--- config.mk ---
export PLATFORM = asap7
export DESIGN_NAME = result_readback
export DESIGN_NICKNAME = d
export VERILOG_FILES = /design/src/rtl/result_readback_pkg.sv /design/src/rtl/result_readback_sync_fifo.sv /design/src/rtl/result_readback.sv
export SDC_FILE = /design/constraint.sdc
export NUM_CORES = 1
export LEC_CHECK = 0
export ABC_AREA = 1
export BUFFER_PORTS_ARGS = -buffer_cell BUFx2_ASAP7_75t_R
export CAP_MARGIN = 15
export CORE_ASPECT_RATIO = 0.8
export CORE_MARGIN = 1
export CORE_UTILIZATION = 32
export CORNER = BC
export CTS_CLUSTER_SIZE = 25
export DETAILED_ROUTE_END_ITERATION = 6
export PLACE_DENSITY = 0.6
export SYNTH_ARGS = -nofsm -noshare
export SYNTH_HDL_FRONTEND = slang
export SYNTH_SLANG_ARGS = --single-unit
--- constraint.sdc ---
# times in ps, capacitances in fF
create_clock -name i_CLK -period 480 [get_ports i_CLK]
set_input_delay 96 -clock i_CLK [delete_from_list [all_inputs] [get_ports i_CLK]]
set_output_delay 96 -clock i_CLK [all_outputs]
set_load 10 [all_outputs]
--- src/rtl/result_readback_pkg.sv ---
// Shared definitions for the MCU GPIO responder: opcodes, status codes and response word layout.
// Opcode values are also consumed by ControlBlock, so they must stay in step with it.
package result_readback_pkg;

    localparam logic [2:0] OP_KERNEL  = 3'd0;
    localparam logic [2:0] OP_IMGSIZE = 3'd1;
    localparam logic [2:0] OP_IMG     = 3'd2;
    localparam logic [2:0] OP_REQ     = 3'd3;
    localparam logic [2:0] OP_RUN     = 3'd4;

    typedef enum logic [1:0] {
        STATUS_DATA  = 2'b00,
        STATUS_EMPTY = 2'b01,
        STATUS_DONE  = 2'b10,
        STATUS_OVF   = 2'b11
    } status_e;

    // Field order matches the GPIO word from bit 31 down to bit 0.
    typedef struct packed {
        logic       ack;
        status_e    status;
        logic [4:0] rsvd_hi;
        logic [7:0] fill;
        logic [7:0] rsvd_mid;
        logic [7:0] pixel;
    } resp_t;

    function automatic logic [31:0] pack_resp(
        input logic       ack,
        input status_e    status,
        input logic [7:0] fill,
        input logic [7:0] pixel
    );
        resp_t r;
        r.ack      = ack;
        r.status   = status;
        r.rsvd_hi  = '0;
        r.fill     = fill;
        r.rsvd_mid = '0;
        r.pixel    = (status == STATUS_DATA) ? pixel : '0;
        return r;
    endfunction

endpackage

--- src/rtl/result_readback_sync_fifo.sv ---
// Synchronous FIFO with fill count and flush; head is read combinationally at rd_ptr.
// Push while full and pop while empty are ignored.
module sync_fifo #(
    parameter int unsigned DEPTH = 16,
    parameter int unsigned W     = 8
) (
    input  logic                   clk,
    input  logic                   rst,
    input  logic                   flush,
    input  logic                   push,
    input  logic                   pop,
    input  logic [W-1:0]           wdata,
    output logic [W-1:0]           head,
    output logic                   full,
    output logic                   empty,
    output logic [$clog2(DEPTH):0] count
);

    localparam int unsigned AW = $clog2(DEPTH);

    logic [AW-1:0] wr_ptr_q, wr_ptr_d;
    logic [AW-1:0] rd_ptr_q, rd_ptr_d;
    logic [AW:0]   count_q, count_d;
    logic [W-1:0]  mem_q [DEPTH];
    logic          do_push;
    logic          do_pop;

    assign full    = (count_q == (AW+1)'(DEPTH));
    assign empty   = (count_q == '0);
    assign count   = count_q;
    assign head    = mem_q[rd_ptr_q];
    assign do_push = push & ~full;
    assign do_pop  = pop & ~empty;

    // Pointers wrap naturally because DEPTH is a power of two.
    always_comb begin
        wr_ptr_d = wr_ptr_q;
        rd_ptr_d = rd_ptr_q;
        count_d  = count_q;
        if (flush) begin
            wr_ptr_d = '0;
            rd_ptr_d = '0;
            count_d  = '0;
        end else begin
            if (do_push) wr_ptr_d = wr_ptr_q + 1'b1;
            if (do_pop)  rd_ptr_d = rd_ptr_q + 1'b1;
            case ({do_push, do_pop})
                2'b10:   count_d = count_q + 1'b1;
                2'b01:   count_d = count_q - 1'b1;
                default: count_d = count_q;
            endcase
        end
    end

    always_ff @(posedge clk) begin
        if (rst) begin
            wr_ptr_q <= '0;
            rd_ptr_q <= '0;
            count_q  <= '0;
        end else begin
            wr_ptr_q <= wr_ptr_d;
            rd_ptr_q <= rd_ptr_d;
            count_q  <= count_d;
        end
    end

    always_ff @(posedge clk) begin
        if (do_push && !flush) mem_q[wr_ptr_q] <= wdata;
    end

endmodule

--- src/rtl/result_readback.sv ---
// Data_request responder: buffers convolved pixels and returns one per MCU request
// in a 32-bit GPIO word carrying an ACK toggle, status and post-operation fill level.
module result_readback
    import result_readback_pkg::*;
#(
    parameter int unsigned DEPTH = 16,
    parameter int unsigned PIX_W = 8
) (
    input  logic             i_CLK,
    input  logic             i_rst,
    input  logic [2:0]       i_GPIOctrl,
    input  logic             i_GPIOvalid,
    input  logic [PIX_W-1:0] i_pixel,
    input  logic             i_pixel_valid,
    input  logic             i_EOP_from_FSM,
    output logic             o_pixel_ready,
    output logic [31:0]      o_GPIOdata,
    output logic             o_overflow
);

    localparam int unsigned AW = $clog2(DEPTH);

    logic        vprev_q, vprev_d;
    logic        ack_q, ack_d;
    logic        eop_seen_q, eop_seen_d;
    logic        overflow_q, overflow_d;
    logic [31:0] gpio_data_q, gpio_data_d;

    logic             cmd_edge;
    logic             req_cmd;
    logic             load_cmd;
    logic             fifo_push;
    logic             fifo_pop;
    logic             fifo_full;
    logic             fifo_empty;
    logic [PIX_W-1:0] fifo_head;
    logic [AW:0]      fifo_count;
    logic [AW:0]      fill_after;
    status_e          status;

    assign cmd_edge  = i_GPIOvalid & ~vprev_q;
    assign req_cmd   = cmd_edge & (i_GPIOctrl == OP_REQ);
    assign load_cmd  = cmd_edge & (i_GPIOctrl == OP_IMG);
    // Readiness comes from the registered fill, so a pop cannot make room in the same cycle.
    assign fifo_push = i_pixel_valid & ~fifo_full;
    assign fifo_pop  = req_cmd & ~fifo_empty;

    sync_fifo #(
        .DEPTH (DEPTH),
        .W     (PIX_W)
    ) u_fifo (
        .clk   (i_CLK),
        .rst   (i_rst),
        .flush (load_cmd),
        .push  (fifo_push),
        .pop   (fifo_pop),
        .wdata (i_pixel),
        .head  (fifo_head),
        .full  (fifo_full),
        .empty (fifo_empty),
        .count (fifo_count)
    );

    always_comb begin
        fill_after = fifo_count;
        if (fifo_push && !fifo_pop) fill_after = fifo_count + 1'b1;
        if (fifo_pop && !fifo_push) fill_after = fifo_count - 1'b1;
    end

    always_comb begin
        if (overflow_q)       status = STATUS_OVF;
        else if (!fifo_empty) status = STATUS_DATA;
        else if (eop_seen_q)  status = STATUS_DONE;
        else                  status = STATUS_EMPTY;
    end

    always_comb begin
        vprev_d     = i_GPIOvalid;
        ack_d       = ack_q;
        gpio_data_d = gpio_data_q;
        eop_seen_d  = eop_seen_q | i_EOP_from_FSM;
        overflow_d  = overflow_q | (i_pixel_valid & fifo_full);
        if (req_cmd) begin
            ack_d       = ~ack_q;
            gpio_data_d = pack_resp(~ack_q, status, 8'(fill_after), 8'(fifo_head));
        end
        if (load_cmd) begin
            eop_seen_d = 1'b0;
            overflow_d = 1'b0;
        end
    end

    always_ff @(posedge i_CLK) begin
        if (i_rst) begin
            vprev_q     <= 1'b0;
            ack_q       <= 1'b0;
            eop_seen_q  <= 1'b0;
            overflow_q  <= 1'b0;
            gpio_data_q <= '0;
        end else begin
            vprev_q     <= vprev_d;
            ack_q       <= ack_d;
            eop_seen_q  <= eop_seen_d;
            overflow_q  <= overflow_d;
            gpio_data_q <= gpio_data_d;
        end
    end

    assign o_pixel_ready = ~fifo_full;
    assign o_overflow    = overflow_q;
    assign o_GPIOdata    = gpio_data_q;

endmodule
==> out/metrics.sh, run 1 <==
STATUS='completed'
POWER.DENSITY_mW_PER_MM2=11600
SLOWEST_STAGE='INVx2'
DIE_Y_UM=20.4
CTS-HTREE-LEVELS=4
NUM_IO_PINS=50
LAYOUT.CORE_UTILIZATION_PCT=34.5
SYNTH.YOSYS.SEQ_AREA_SHARE_PCT=35.3
CTS.CLK_SLEW.WORST_PATHS_PS=11
BUFFER_PORTS.INSERTED=33
FIRSTDRTPASSITERS=4
AREA_GROWTH_SYN_TO_LAYOUT_PCT=5.73
POWER.STATIC_LEAKAGE_nW=90.8
SYNTH_LARGEST_AREA_CELL='DFFHQNx1'
MAX_CAP_VIOL_COUNT=0
WORST-SETUP-PATH-TYPE='reg -> reg'
YOSYS_MOST_USED_DFF='DFFHQNx1'
FIN_CELLS=1238
DETAIL_ROUTE.WL_PER_CELL_UM=2.14
SYN_AREA_UM2=135
ASYNC_RESET_FF_SHARE_PCT=0
CATEGORY_OF_THE_WORST_SETUP_PATH_LAUNCH_POINT='register'
FF2FF_SETUP_SLACK_PS=161
ROUTE.ANTENNA.REMAINING_NETS=0
POSTCTSHOLDBUFS=0
DRC=0
CTSROOTBUFFERMASTER='BUFx8'
PLACEMENTROWS=67
RSZ0062_AT_GRT='no'
DRIVE_ABOVE_1_SHARE_PCT=18.5
HOLD_VIOL=0
POSTSYNTHREGISTERBITS=164
CLOCK_SINK_COUNT=164
SYNTH.MOST_COMMON_CELL='DFFHQNx1'
M3ROUTEDLENGTH_UM=1200
DRV_SLEW=0
FIN_WORST_SKEW_PS=6.83
CLOCK_LATENCY_PS=63
GLOBAL_ROUTE_WIRE_LENGTH_BEFORE_REPAIR_UM=4090
ROUTE.VIAS.TOTAL=8688
CRITICAL_PATH_ARRIVAL_PS=363
ANTENNADIODECOUNT=0
VDD_IR_DROP_MAX_uV=3850
TOP_AREA_CELLS_IN_THE_SYNTHESIZED_NETLIST='DFFHQNx1 35%, AOI21x1 10%, NOR2x1 10%'
FIN_CRIT_PS=319
CTS-RESIZED-GATES=0
DRT_FIRST_ITER_VIOLATIONS=154
HPWLAFTERDP_UM=1700
TRITONCTS='built'
POST_SYNTH_TOP_AREA_SHARE_PCT=35.3
PEAK_FREQ_MHz=3140
SYNTHESIZED_INSTANCE_COUNT=1109
POSTCTSSETUPBUFFERS=0
CTS_BUFFER_DEPTH=2
DIEWIDTH_UM=25.0
GLOBALPLACE.CONGESTION=0.538
TIMING.CRITICAL_PATH.MAX_DELAY_FAMILY='buffers and inverters'
SLEW_AT_THE_PIN_CLOSEST_TO_ITS_MAX_SLEW_LIMIT_PS=207
SYNTHTOPCELLSBYCOUNT='164 x DFFHQNx1, 154 x NOR2x1, 134 x INVx1, 118 x AOI21x1, 88 x AND3x1'
MIN-DELAY-PATH-CLASS='reg -> reg'
YOSYS_WARNINGS=1
INITIAL_CORE_UTIL_PCT=32.6
TOP_LAYER_USED='M5'
CP.BUFFERS_INVERTERS=1
FIRST_GLOBAL_VIAS=7832
SYNTH_AREA_PER_CELL_UM2=0.122
WL_M4_UM=161
CORE-AREA_UM2=415
TRITONCTS.NUM_BUFFERS=17
REQUIRED_PS=525
LAYOUT_WORST_PATH_CYCLE_SHARE_PCT=66.4
CP_SLOWEST_STAGE_DELAY_PS=101
TNS_PS=0
TIMING.CRITICAL_PATH.FANOUT_MAX=53
SLEW_HEADROOM_PCT=35.3
CP_CELL_SEQUENCE='INVx2, OA21x2, OA21x2, NOR2x1, NOR2x1, OAI21x1, AOI21x1'
NET_TOTAL_IN_THE_FINAL_LAYOUT=1107
GRT_MAX_DEGREE=54
GLOBAL_ROUTE.USAGE.TOTAL_PCT=6.44
GR-TOTAL-OVERFLOW=0
PLACEDCELLCOUNT=1206
ROUTEDLENGTHM2_UM=1230
SYNTH.LIB_CELLS_USED.DISTINCT=33
FINALPOWER_W=0.00166
FP.DIEAREA_UM2=510
REPORT.FINAL.SETUP_VIOL=0
END_KIND='register'
VIA_PER_INST=7.02
FINALWIRELENGTH_UM=2640
[per-stage QoR]
step	hold WS [ps]	worst slack [ps]	cell area, µm²
2_1_floorplan	40.8	223	136
3_3_place_gp	41.9	143	135
3_5_place_dp	41.8	142	135
4_1_cts	42.2	160	143
5_1_grt	44.1	149	143
6_report	42.1	161	143
[worst paths after layout]
kind / startpoint / to / cells after the start
worst max-delay path: register / o_GPIOdata[1]$_SDFFE_PP0P_ / 7
worst min-delay path: u_fifo.mem_q[7][0]$_DFFE_PP_ / u_fifo.mem_q[7][0]$_DFFE_PP_ / 2
worst max register to register: register / o_GPIOdata[1]$_SDFFE_PP0P_ / 7
worst min register to register: u_fifo.mem_q[7][0]$_DFFE_PP_ / u_fifo.mem_q[7][0]$_DFFE_PP_ / 2
[per-layer routing]
layer	global-route usage, %	up-vias
M1	-	3499
M2	16.7	4819
M3	11.7	310
M4	1.76	60
M5	1.42	0
M6	0	0
M7	0	-
[cells in the final DEF (no fill, tap or decap), types with 8 or more instances in the layout]
| cell | n |
|---|---|
| NOR2x2 | 23 |
| BUFx2 | 33 |
| OAI21x1 | 57 |
| AOI21x1 | 118 |
| OR4x1 | 10 |
| NAND2x1 | 59 |
| OA21x2 | 42 |
| AND3x1 | 87 |
| AO21x1 | 86 |
| BUFx3 | 9 |
| NOR2x1 | 154 |
| INVx1 | 133 |
| TIELOx1 | 16 |
| DFFHQNx1 | 163 |
| AOI211x1 | 8 |
| BUFx16f | 16 |
| AND2x2 | 35 |
[cell type report]
type	instances	area, µm²
Timing Repair Buffer	43	3.34
Sequential cell	164	47.8
Clock buffer	23	7.32
Inverter	136	6.08
Multi-Input combinational cell	713	72.8
Clock inverter	9	1.08
Tie cell	16	0.700
Fill cell	1908	272
Tap cell	134	3.91
[tightest hold or removal path, delay by kind of cell (launching register included)]
family | cells | cell delay [ps]
flops | 1 | 36
compound gates | 1 | 12
simple gates | 1 | 5
[flip-flops by register name (all words and copies together), names as in the netlist, named ones only]
| register | count |
|---|---|
| vprev_q | 1 |
| u_fifo.rd_ptr_q | 4 |
| ack_q | 1 |
| u_fifo.count | 5 |
| u_fifo.mem_q | 128 |
| u_fifo.wr_ptr_q | 4 |
| o_overflow | 1 |
| o_GPIOdata | 15 |
| eop_seen_q | 1 |
[power by group]
part | internal, W | switching, W
Sequential | 0.000624 | 0.0000367
Combinational | 0.000115 | 0.000180
Clock | 0.000456 | 0.000250
Total | 0.00119 | 0.000467
[kinds of logic after synthesis]
| kind of cell | after synthesis | synth area share, % |
|---|---|---|
| compound gates | 312 | 24.9 |
| simple gates | 392 | 27.8 |
| other cells | 1 | 0.0323 |
| flops | 164 | 35.3 |
| buf+inv | 231 | 10.8 |
| xor+xnor | 9 | 1.07 |
Note: power is estimated with default switching activity, not from simulation.
==> run 2: changes to the inputs <==
- ABC_AREA: 1 -> 0
- PLACE_DENSITY: 0.6 -> 0.62
- clock period: 480 -> 280 ps (I/O delays scaled with it)
==> out/metrics.sh, run 2 <==
STATUS='completed'
DRV_SLEW=0  # unchanged
SYNTH_FA_HA_AREA_SHARE_PCT=0  # unchanged
BUFFER_PORTS.INSERTED=33  # unchanged
CP_SLOWEST_STAGE_DELAY_PS=50  # -50 ps
SYNTH_AREA_PER_CELL_UM2=0.130  # +6.2%
FIRST_GLOBAL_VIAS=6546  # -16%
LAYOUT_WORST_PATH_CYCLE_SHARE_PCT=91.5  # +25 points
RSZ0062_AT_GRT='no'
CTS-HTREE-LEVELS=4  # unchanged
SYNTHTOPCELLSBYCOUNT='202 x NAND2x1, 164 x DFFHQNx1, 138 x OA21x2, 98 x INVx1, 68 x OA211x2'
POSTCTSHOLDBUFS=0  # unchanged
TOP_AREA_CELLS_IN_THE_SYNTHESIZED_NETLIST='DFFHQNx1 41%, NAND2x1 15%, OA21x2 12%'
POWER_FRAC_SEQ_PCT=43.4  # +3.6 points
CP.BUFFERS_INVERTERS=1  # unchanged
PWR-SHARE-COMB_PCT=15.5  # -2.3 points
GLOBALPLACE.CONGESTION=0.535  # -0.43%
MOSTFREQUENTLAYOUTCELL='NAND2x1'
REQUIRED_PS=326  # -199 ps
WORST_R2R_PATH_DEPTH=6  # -1
DETAIL_ROUTE.WL_PER_CELL_UM=2.06  # -3.4%
CLOCK_LATENCY_PS=60  # -3 ps
FF2FF_SETUP_SLACK_PS=24  # -137 ps
HPWLAFTERDP_UM=1370  # -19%
GR-TOTAL-OVERFLOW=0  # unchanged
CTSROOTBUFFERMASTER='BUFx8'
ROUTE.VIAS.TOTAL=7332  # -16%
PEAK_FREQ_MHz=3900  # +24%
SLEW_HEADROOM_PCT=25.6  # -9.7 points
SYNTH.YOSYS.SEQ_AREA_SHARE_PCT=40.6  # +5.3 points
TIMING.CRITICAL_PATH.DEPTH=6  # -1
DIEWIDTH_UM=23.4  # -6.2%
DRT_FIRST_ITER_VIOLATIONS=189  # +23%
FINALPOWER_W=0.00260  # +57%
GLOBAL_ROUTE.USAGE.TOTAL_PCT=5.92  # -0.52 points
POST_SYNTH_TOP_AREA_SHARE_PCT=40.6  # +5.3 points
POWER.DENSITY_mW_PER_MM2=20900  # +79%
COMBINATIONAL_FAMILY_WITH_THE_MOST_AREA_AFTER_SYNTHESIS='compound AO/OA/AOI/OAI gates'
INITIAL_CORE_UTIL_PCT=32.4  # -0.21 points
TRITONCTS='built'
TNS_PS=0  # unchanged
DIE_Y_UM=19.2  # -6.0%
SYNTH.LIB_CELLS_USED.DISTINCT=31  # -6.1%
FP.DIEAREA_UM2=449  # -12%
LAYOUT.CORE_UTILIZATION_PCT=34.3  # -0.14 points
FILLERS=1635  # -14%
NETSWITCHINGPOWER_W=0.000685  # +47%
CORE-AREA_UM2=364  # -12%
LARGEST_REGISTER='u_fifo.mem_q'
POST_SYNTH_AND_OR_NAND_NOR_AREA_FRACTION_PCT=21.9  # -5.8 points
TIMING.CRITICAL_PATH.MAX_DELAY_FAMILY='compound AO/OA/AOI/OAI gates'
CTS-RESIZED-GATES=0  # unchanged
CLOCK_SINK_COUNT=164  # unchanged
ROUTE.ANTENNA.REMAINING_NETS=0  # unchanged
FINALHOLDWORSTSLACK_PS=13.2  # -28.9 ps
MAX_CAP_VIOL_COUNT=0  # unchanged
CP_CELL_SEQUENCE='BUFx24, NAND2x1, OA211x2, OAI21x1, AO21x1, NAND3x1'
MIN-DELAY-PATH-CLASS='in -> reg'
AREA_GROWTH_SYN_TO_LAYOUT_PCT=5.99
CRITICAL_PATH_ARRIVAL_PS=302  # -61 ps
DRIVE_ABOVE_1_SHARE_PCT=34.8  # +16 points
REPORT.FINAL.SETUP_VIOL=0  # unchanged
PLACEDCELLCOUNT=1019  # -16%
COMPOUND_CELL_AREA_SHARE_OF_THE_YOSYS_NETLIST_PCT=24.7  # -0.23 points
CATEGORY_OF_THE_WORST_SETUP_PATH_LAUNCH_POINT='register'
ANTENNADIODECOUNT=0  # unchanged
ASYNC_RESET_FF_SHARE_PCT=0  # unchanged
YOSYS_WARNINGS=1  # unchanged
SLEW_AT_THE_PIN_CLOSEST_TO_ITS_MAX_SLEW_LIMIT_PS=238  # +31.1 ps
POWER.SHARE.SWITCHING_PCT=26.3  # -1.8 points
LAYOUT_COMMON_CELLS='202 x NAND2x1, 163 x DFFHQNx1, 138 x OA21x2'
DRC=0  # unchanged
CTS_BUFFER_DEPTH=2  # unchanged
GLOBAL_ROUTE_WIRE_LENGTH_BEFORE_REPAIR_UM=3410  # -17%
POWER.INTERNAL_W=0.00192  # +61%
CLKPWRFRAC_PCT=41.1  # -1.4 points
SLOWEST_STAGE='DFFHQNx3'
NUM_IO_PINS=50  # unchanged
FINALWIRELENGTH_UM=2170  # -18%
END_KIND='register'
TRITONCTS.NUM_BUFFERS=17  # unchanged
CTS.CLK_SLEW.WORST_PATHS_PS=10  # about the same
SYNTH.MOST_COMMON_CELL='NAND2x1'
WORST-SETUP-PATH-TYPE='reg -> reg'
NET_TOTAL_IN_THE_FINAL_LAYOUT=928  # -16%
FIN_CELLS=1050  # -15%
SYNTHESIZED_INSTANCE_COUNT=909  # -18%
FIRSTDRTPASSITERS=4  # unchanged
HOLD_VIOL=0  # unchanged
HOLD_PATH_DEPTH=2  # unchanged
SYNTH_XOR_XNOR_AREA_SHARE_PCT=0.953  # -0.11 points
LARGEST_REGISTER_FF_COUNT=128  # unchanged
GRT_MAX_DEGREE=129  # +140%
VDD_IR_DROP_MAX_uV=9780  # +150%
SYN_AREA_UM2=118  # -13%
TIMING.CRITICAL_PATH.FANOUT_MAX=128  # +140%
FIN_WORST_SKEW_PS=4.51  # -2.33 ps
POWER.STATIC_LEAKAGE_nW=81.3  # -10%
POSTCTSSETUPBUFFERS=0  # unchanged
PLACEMENTROWS=63  # -6.0%
VIA_PER_INST=6.98  # -0.50%
YOSYS_MOST_USED_DFF='DFFHQNx1'
POSTSYNTHREGISTERBITS=164  # unchanged
FIN_CRIT_PS=256  # -62.7 ps
SYNTH_LARGEST_AREA_CELL='DFFHQNx1'
[run 2: cell count changes in the layout (fill, tap and decap cells not counted), moves of 67 or more]
cell / change
AND3x1: -78
OA211x2: +67
NOR2x1: -151
AO21x1: -68
AOI21x1: -115
OA21x2: +96
NAND2x1: +143
[run 2: cell families after synthesis]
family	Yosys count
simple gates	280
compound gates	268
buf+inv	189
flops	164
xor+xnor	7
other cells	1
[run 2: power by group through the flow]
stage,Clock [W],Combinational (W),Sequential [W]
global placement,0,0.000398,0.00116
finish,0.00107,0.000403,0.00113
floorplan,0,0.000385,0.00115
global route,0.00111,0.000423,0.00114
CTS,0.00108,0.000403,0.00113
detailed placement,0,0.000401,0.00116
[run 2: cell type report]
cell class                      instances  area (µm²)  area share (%)
Multi-Input combinational cell        555        56.1            44.9
Sequential cell                       164        47.9            38.3
Clock buffer                           19        5.98            4.79
Timing Repair Buffer                   60        5.12            4.10
Inverter                               98        4.29            3.43
Tap cell                              126        3.67            2.94
Clock inverter                         12        1.17           0.934
Tie cell                               16       0.700           0.561
[run 2: final timing paths]
| check | startpoint | to |
|---|---|---|
| setup / recovery | register | o_GPIOdata[0]$_SDFFE_PP0P_ |
| hold reg to reg | o_GPIOdata[30]$_SDFFE_PP0P_ | o_GPIOdata[30]$_SDFFE_PP0P_ |
| hold / removal | i_EOP_from_FSM | eop_seen_q$_SDFF_PP0_ |
| setup reg to reg | register | o_GPIOdata[0]$_SDFFE_PP0P_ |
[run 2: metrics by stage]
step	area, µm²	setup slack [ps]
5_1_grt	125	13.2
3_3_place_gp	118	39.7
3_5_place_dp	118	38.3
4_1_cts	125	20.2
6_report	125	23.9
2_1_floorplan	118	57.6
[run 2: metal layers]
layer | vias up | track usage [%] | part of all wire (%) | routed length [µm]
M7 | - | 0 | 0 | 0
M6 | 0 | 0 | 0 | 0
M5 | 0 | 1.42 | 1.9 | 42
M4 | 44 | 1.76 | 5.9 | 128
M3 | 278 | 10.9 | 45 | 982
M2 | 4028 | 14.9 | 47 | 1010
M1 | 2982 | - | - | -
==> run 3: changes to the inputs <==
- PLACE_DENSITY: 0.62 -> default
==> out/metrics.sh, run 3 (synthesis results as in run 2) <==
STATUS='completed'
FIN_WORST_SKEW_PS=8.57  # +4.06 ps
CTS-HTREE-LEVELS=4  # unchanged
DRC=0  # unchanged
MIN-DELAY-START='i_EOP_from_FSM'
TIMING.CRITICAL_PATH.FANOUT_MAX=7  # -95%
FIRST_GLOBAL_VIAS=6526  # -0.31%
CP_SLOWEST_STAGE_DELAY_PS=56  # +6 ps
POSTCTSHOLDBUFS=0  # unchanged
PEAK_FREQ_MHz=3880  # -0.55%
FINALHOLDWORSTSLACK_PS=10.7  # -2.49 ps
DIE_Y_UM=19.2  # unchanged
INITIAL_CORE_UTIL_PCT=32.4  # unchanged
RSZ0062_AT_GRT='no'
TRITONCTS.NUM_BUFFERS=17  # unchanged
REPORT.FINAL.SETUP_VIOL=0  # unchanged
LARGEST_REGISTER_FF_COUNT=128  # unchanged
VDD_IR_DROP_MAX_uV=9250  # -5.4%
NUM_IO_PINS=50  # unchanged
LARGEST_REGISTER='u_fifo.mem_q'
DRT_FIRST_ITER_VIOLATIONS=184  # -2.6%
REQUIRED_PS=224  # -102 ps
CLOCK_LATENCY_PS=63  # +4 ps
CATEGORY_OF_THE_WORST_SETUP_PATH_LAUNCH_POINT='register'
END_KIND='output pin'
CTS.CLK_SLEW.WORST_PATHS_PS=10  # about the same
ROUTE.VIAS.TOTAL=7491  # +2.2%
FF2FF_SETUP_SLACK_PS=36  # +12 ps
GLOBAL_ROUTE_WIRE_LENGTH_BEFORE_REPAIR_UM=3450  # +1.2%
HPWLAFTERDP_UM=1450  # +5.9%
DETAIL_ROUTE.WL_PER_CELL_UM=2.11  # +2.3%
CORE-AREA_UM2=364  # unchanged
SLEW_AT_THE_PIN_CLOSEST_TO_ITS_MAX_SLEW_LIMIT_PS=109  # -129 ps
FINALWIRELENGTH_UM=2220  # +2.5%
HOLD_VIOL=0  # unchanged
AREA_GROWTH_SYN_TO_LAYOUT_PCT=6.55
GRT_MAX_DEGREE=57  # -56%
FP.DIEAREA_UM2=449  # unchanged
GLOBAL_ROUTE.USAGE.TOTAL_PCT=6.12  # +0.19 points
PLACEMENTROWS=63  # unchanged
LAYOUT_WORST_PATH_CYCLE_SHARE_PCT=92.0  # +0.50 points
VIA_PER_INST=7.12  # +2.0%
M3ROUTEDLENGTH_UM=944  # -3.9%
WORST_SLACK_PS=22.5  # -1.41 ps
FIN_CRIT_PS=258  # +1.41 ps
CTS_BUFFER_DEPTH=2  # unchanged
TRITONCTS='built'
DP_WORST_SETUP_SLACK_PS=36.3  # -2.02 ps
WL_M4_UM=153  # +20%
NET_TOTAL_IN_THE_FINAL_LAYOUT=930  # +0.22%
SLOWEST_STAGE='DFFHQNx1'
ANTENNADIODECOUNT=0  # unchanged
GLOBALPLACE.CONGESTION=0.545  # +1.7%
CLOCK_SINK_COUNT=164  # unchanged
CP_CELL_SEQUENCE='AND4x1, BUFx3, NAND2x1, BUFx2'
GR-TOTAL-OVERFLOW=0  # unchanged
FIRSTDRTPASSITERS=4  # unchanged
LAYOUT_COMMON_CELLS='202 x NAND2x1, 163 x DFFHQNx1, 138 x OA21x2'
POWER.DENSITY_mW_PER_MM2=21500  # +3.2%
BUFFER_PORTS.INSERTED=33  # unchanged
MAX_CAP_VIOL_COUNT=0  # unchanged
MOSTFREQUENTLAYOUTCELL='NAND2x1'
MIN-DELAY-PATH-CLASS='in -> reg'
REGTOREGSTARTPOINT='u_fifo.count[1]$_SDFFE_PP0P_'
ROUTE.ANTENNA.REMAINING_NETS=0  # unchanged
CRITICAL_PATH_ARRIVAL_PS=202  # -100 ps
CRITICAL_PATH.STARTPOINT='u_fifo.count[1]$_SDFFE_PP0P_'
DRIVE_ABOVE_1_SHARE_PCT=35.0  # +0.14 points
POSTCTSSETUPBUFFERS=0  # unchanged
TNS_PS=0  # unchanged
CTSROOTBUFFERMASTER='BUFx8'
SLEW_HEADROOM_PCT=65.8  # +40 points
DIEWIDTH_UM=23.4  # unchanged
TOP_LAYER_USED='M5'
POWER.STATIC_LEAKAGE_nW=81.6  # +0.42%
WORST-SETUP-PATH-TYPE='reg -> out'
FILLERS=1680  # +2.8%
DRV_SLEW=0  # unchanged
CTS-RESIZED-GATES=0  # unchanged
ROUTEDLENGTHM2_UM=1080  # +6.2%
-- run 3: changes by cell type in the layout (fill, tap and decap cells not counted) --
cell and change:
BUFx4f +3, INVx6 -4, INVx5 -3, INVx3 -2, BUFx6f +2, BUFx2 +2, BUFx12 +3, BUFx3 +1
-- run 3: area by class of cell --
| class | count | area [µm²] | share of cell area [%] |
|---|---|---|---|
| Clock buffer | 28 | 7.61 | 6.06 |
| Inverter | 98 | 4.29 | 3.42 |
| Sequential cell | 164 | 47.9 | 38.1 |
| Clock inverter | 3 | 0.248 | 0.198 |
| Tap cell | 126 | 3.67 | 2.93 |
| Multi-Input combinational cell | 555 | 56.1 | 44.7 |
| Timing Repair Buffer | 62 | 5.06 | 4.03 |
| Tie cell | 16 | 0.700 | 0.558 |
-- run 3: layer usage --
layer / track usage (%) / up-vias
M7: 0 / -
M6: 0 / 0
M5: 1.62 / 0
M4: 1.94 / 48
M3: 10.4 / 306
M2: 16.2 / 4151
M1: - / 2986
-- run 3: final timing paths --
| check | endpoint | cells past startpoint |
|---|---|---|
| max | o_pixel_ready | 4 |
| min | eop_seen_q$_SDFF_PP0_ | 2 |
| max reg2reg | o_GPIOdata[2]$_SDFFE_PP0P_ | 5 |
| min reg2reg | o_GPIOdata[30]$_SDFFE_PP0P_ | 1 |
-- run 3: stage by stage --
step | std cells | instance area, µm² | total power, W | utilization (%)
floorplan | 924 | 118 | 0.00153 | -
global placement | 1021 | 118 | 0.00156 | 32.3
detailed placement | 1021 | 118 | 0.00156 | 32.3
CTS | 1052 | 125 | 0.00271 | 34.5
global route | 1052 | 125 | 0.00277 | 34.5
finish | 1052 | 125 | 0.00270 | 34.5
-- run 3: where the power goes --
part	internal [W]	switching, W	leakage [nW]	total, W
Clock	0.000776	0.000388	7.72	0.00116
Combinational	0.000229	0.000175	50.0	0.000405
Sequential	0.00104	0.0000884	23.9	0.00113
-- run 3: critical path: cells and delay by family, from the launching register on --
kind / cells / cell delay [ps]
AND/OR/NAND/NOR: 2 / 36
flip-flops: 1 / 56
buffers and inverters: 2 / 46
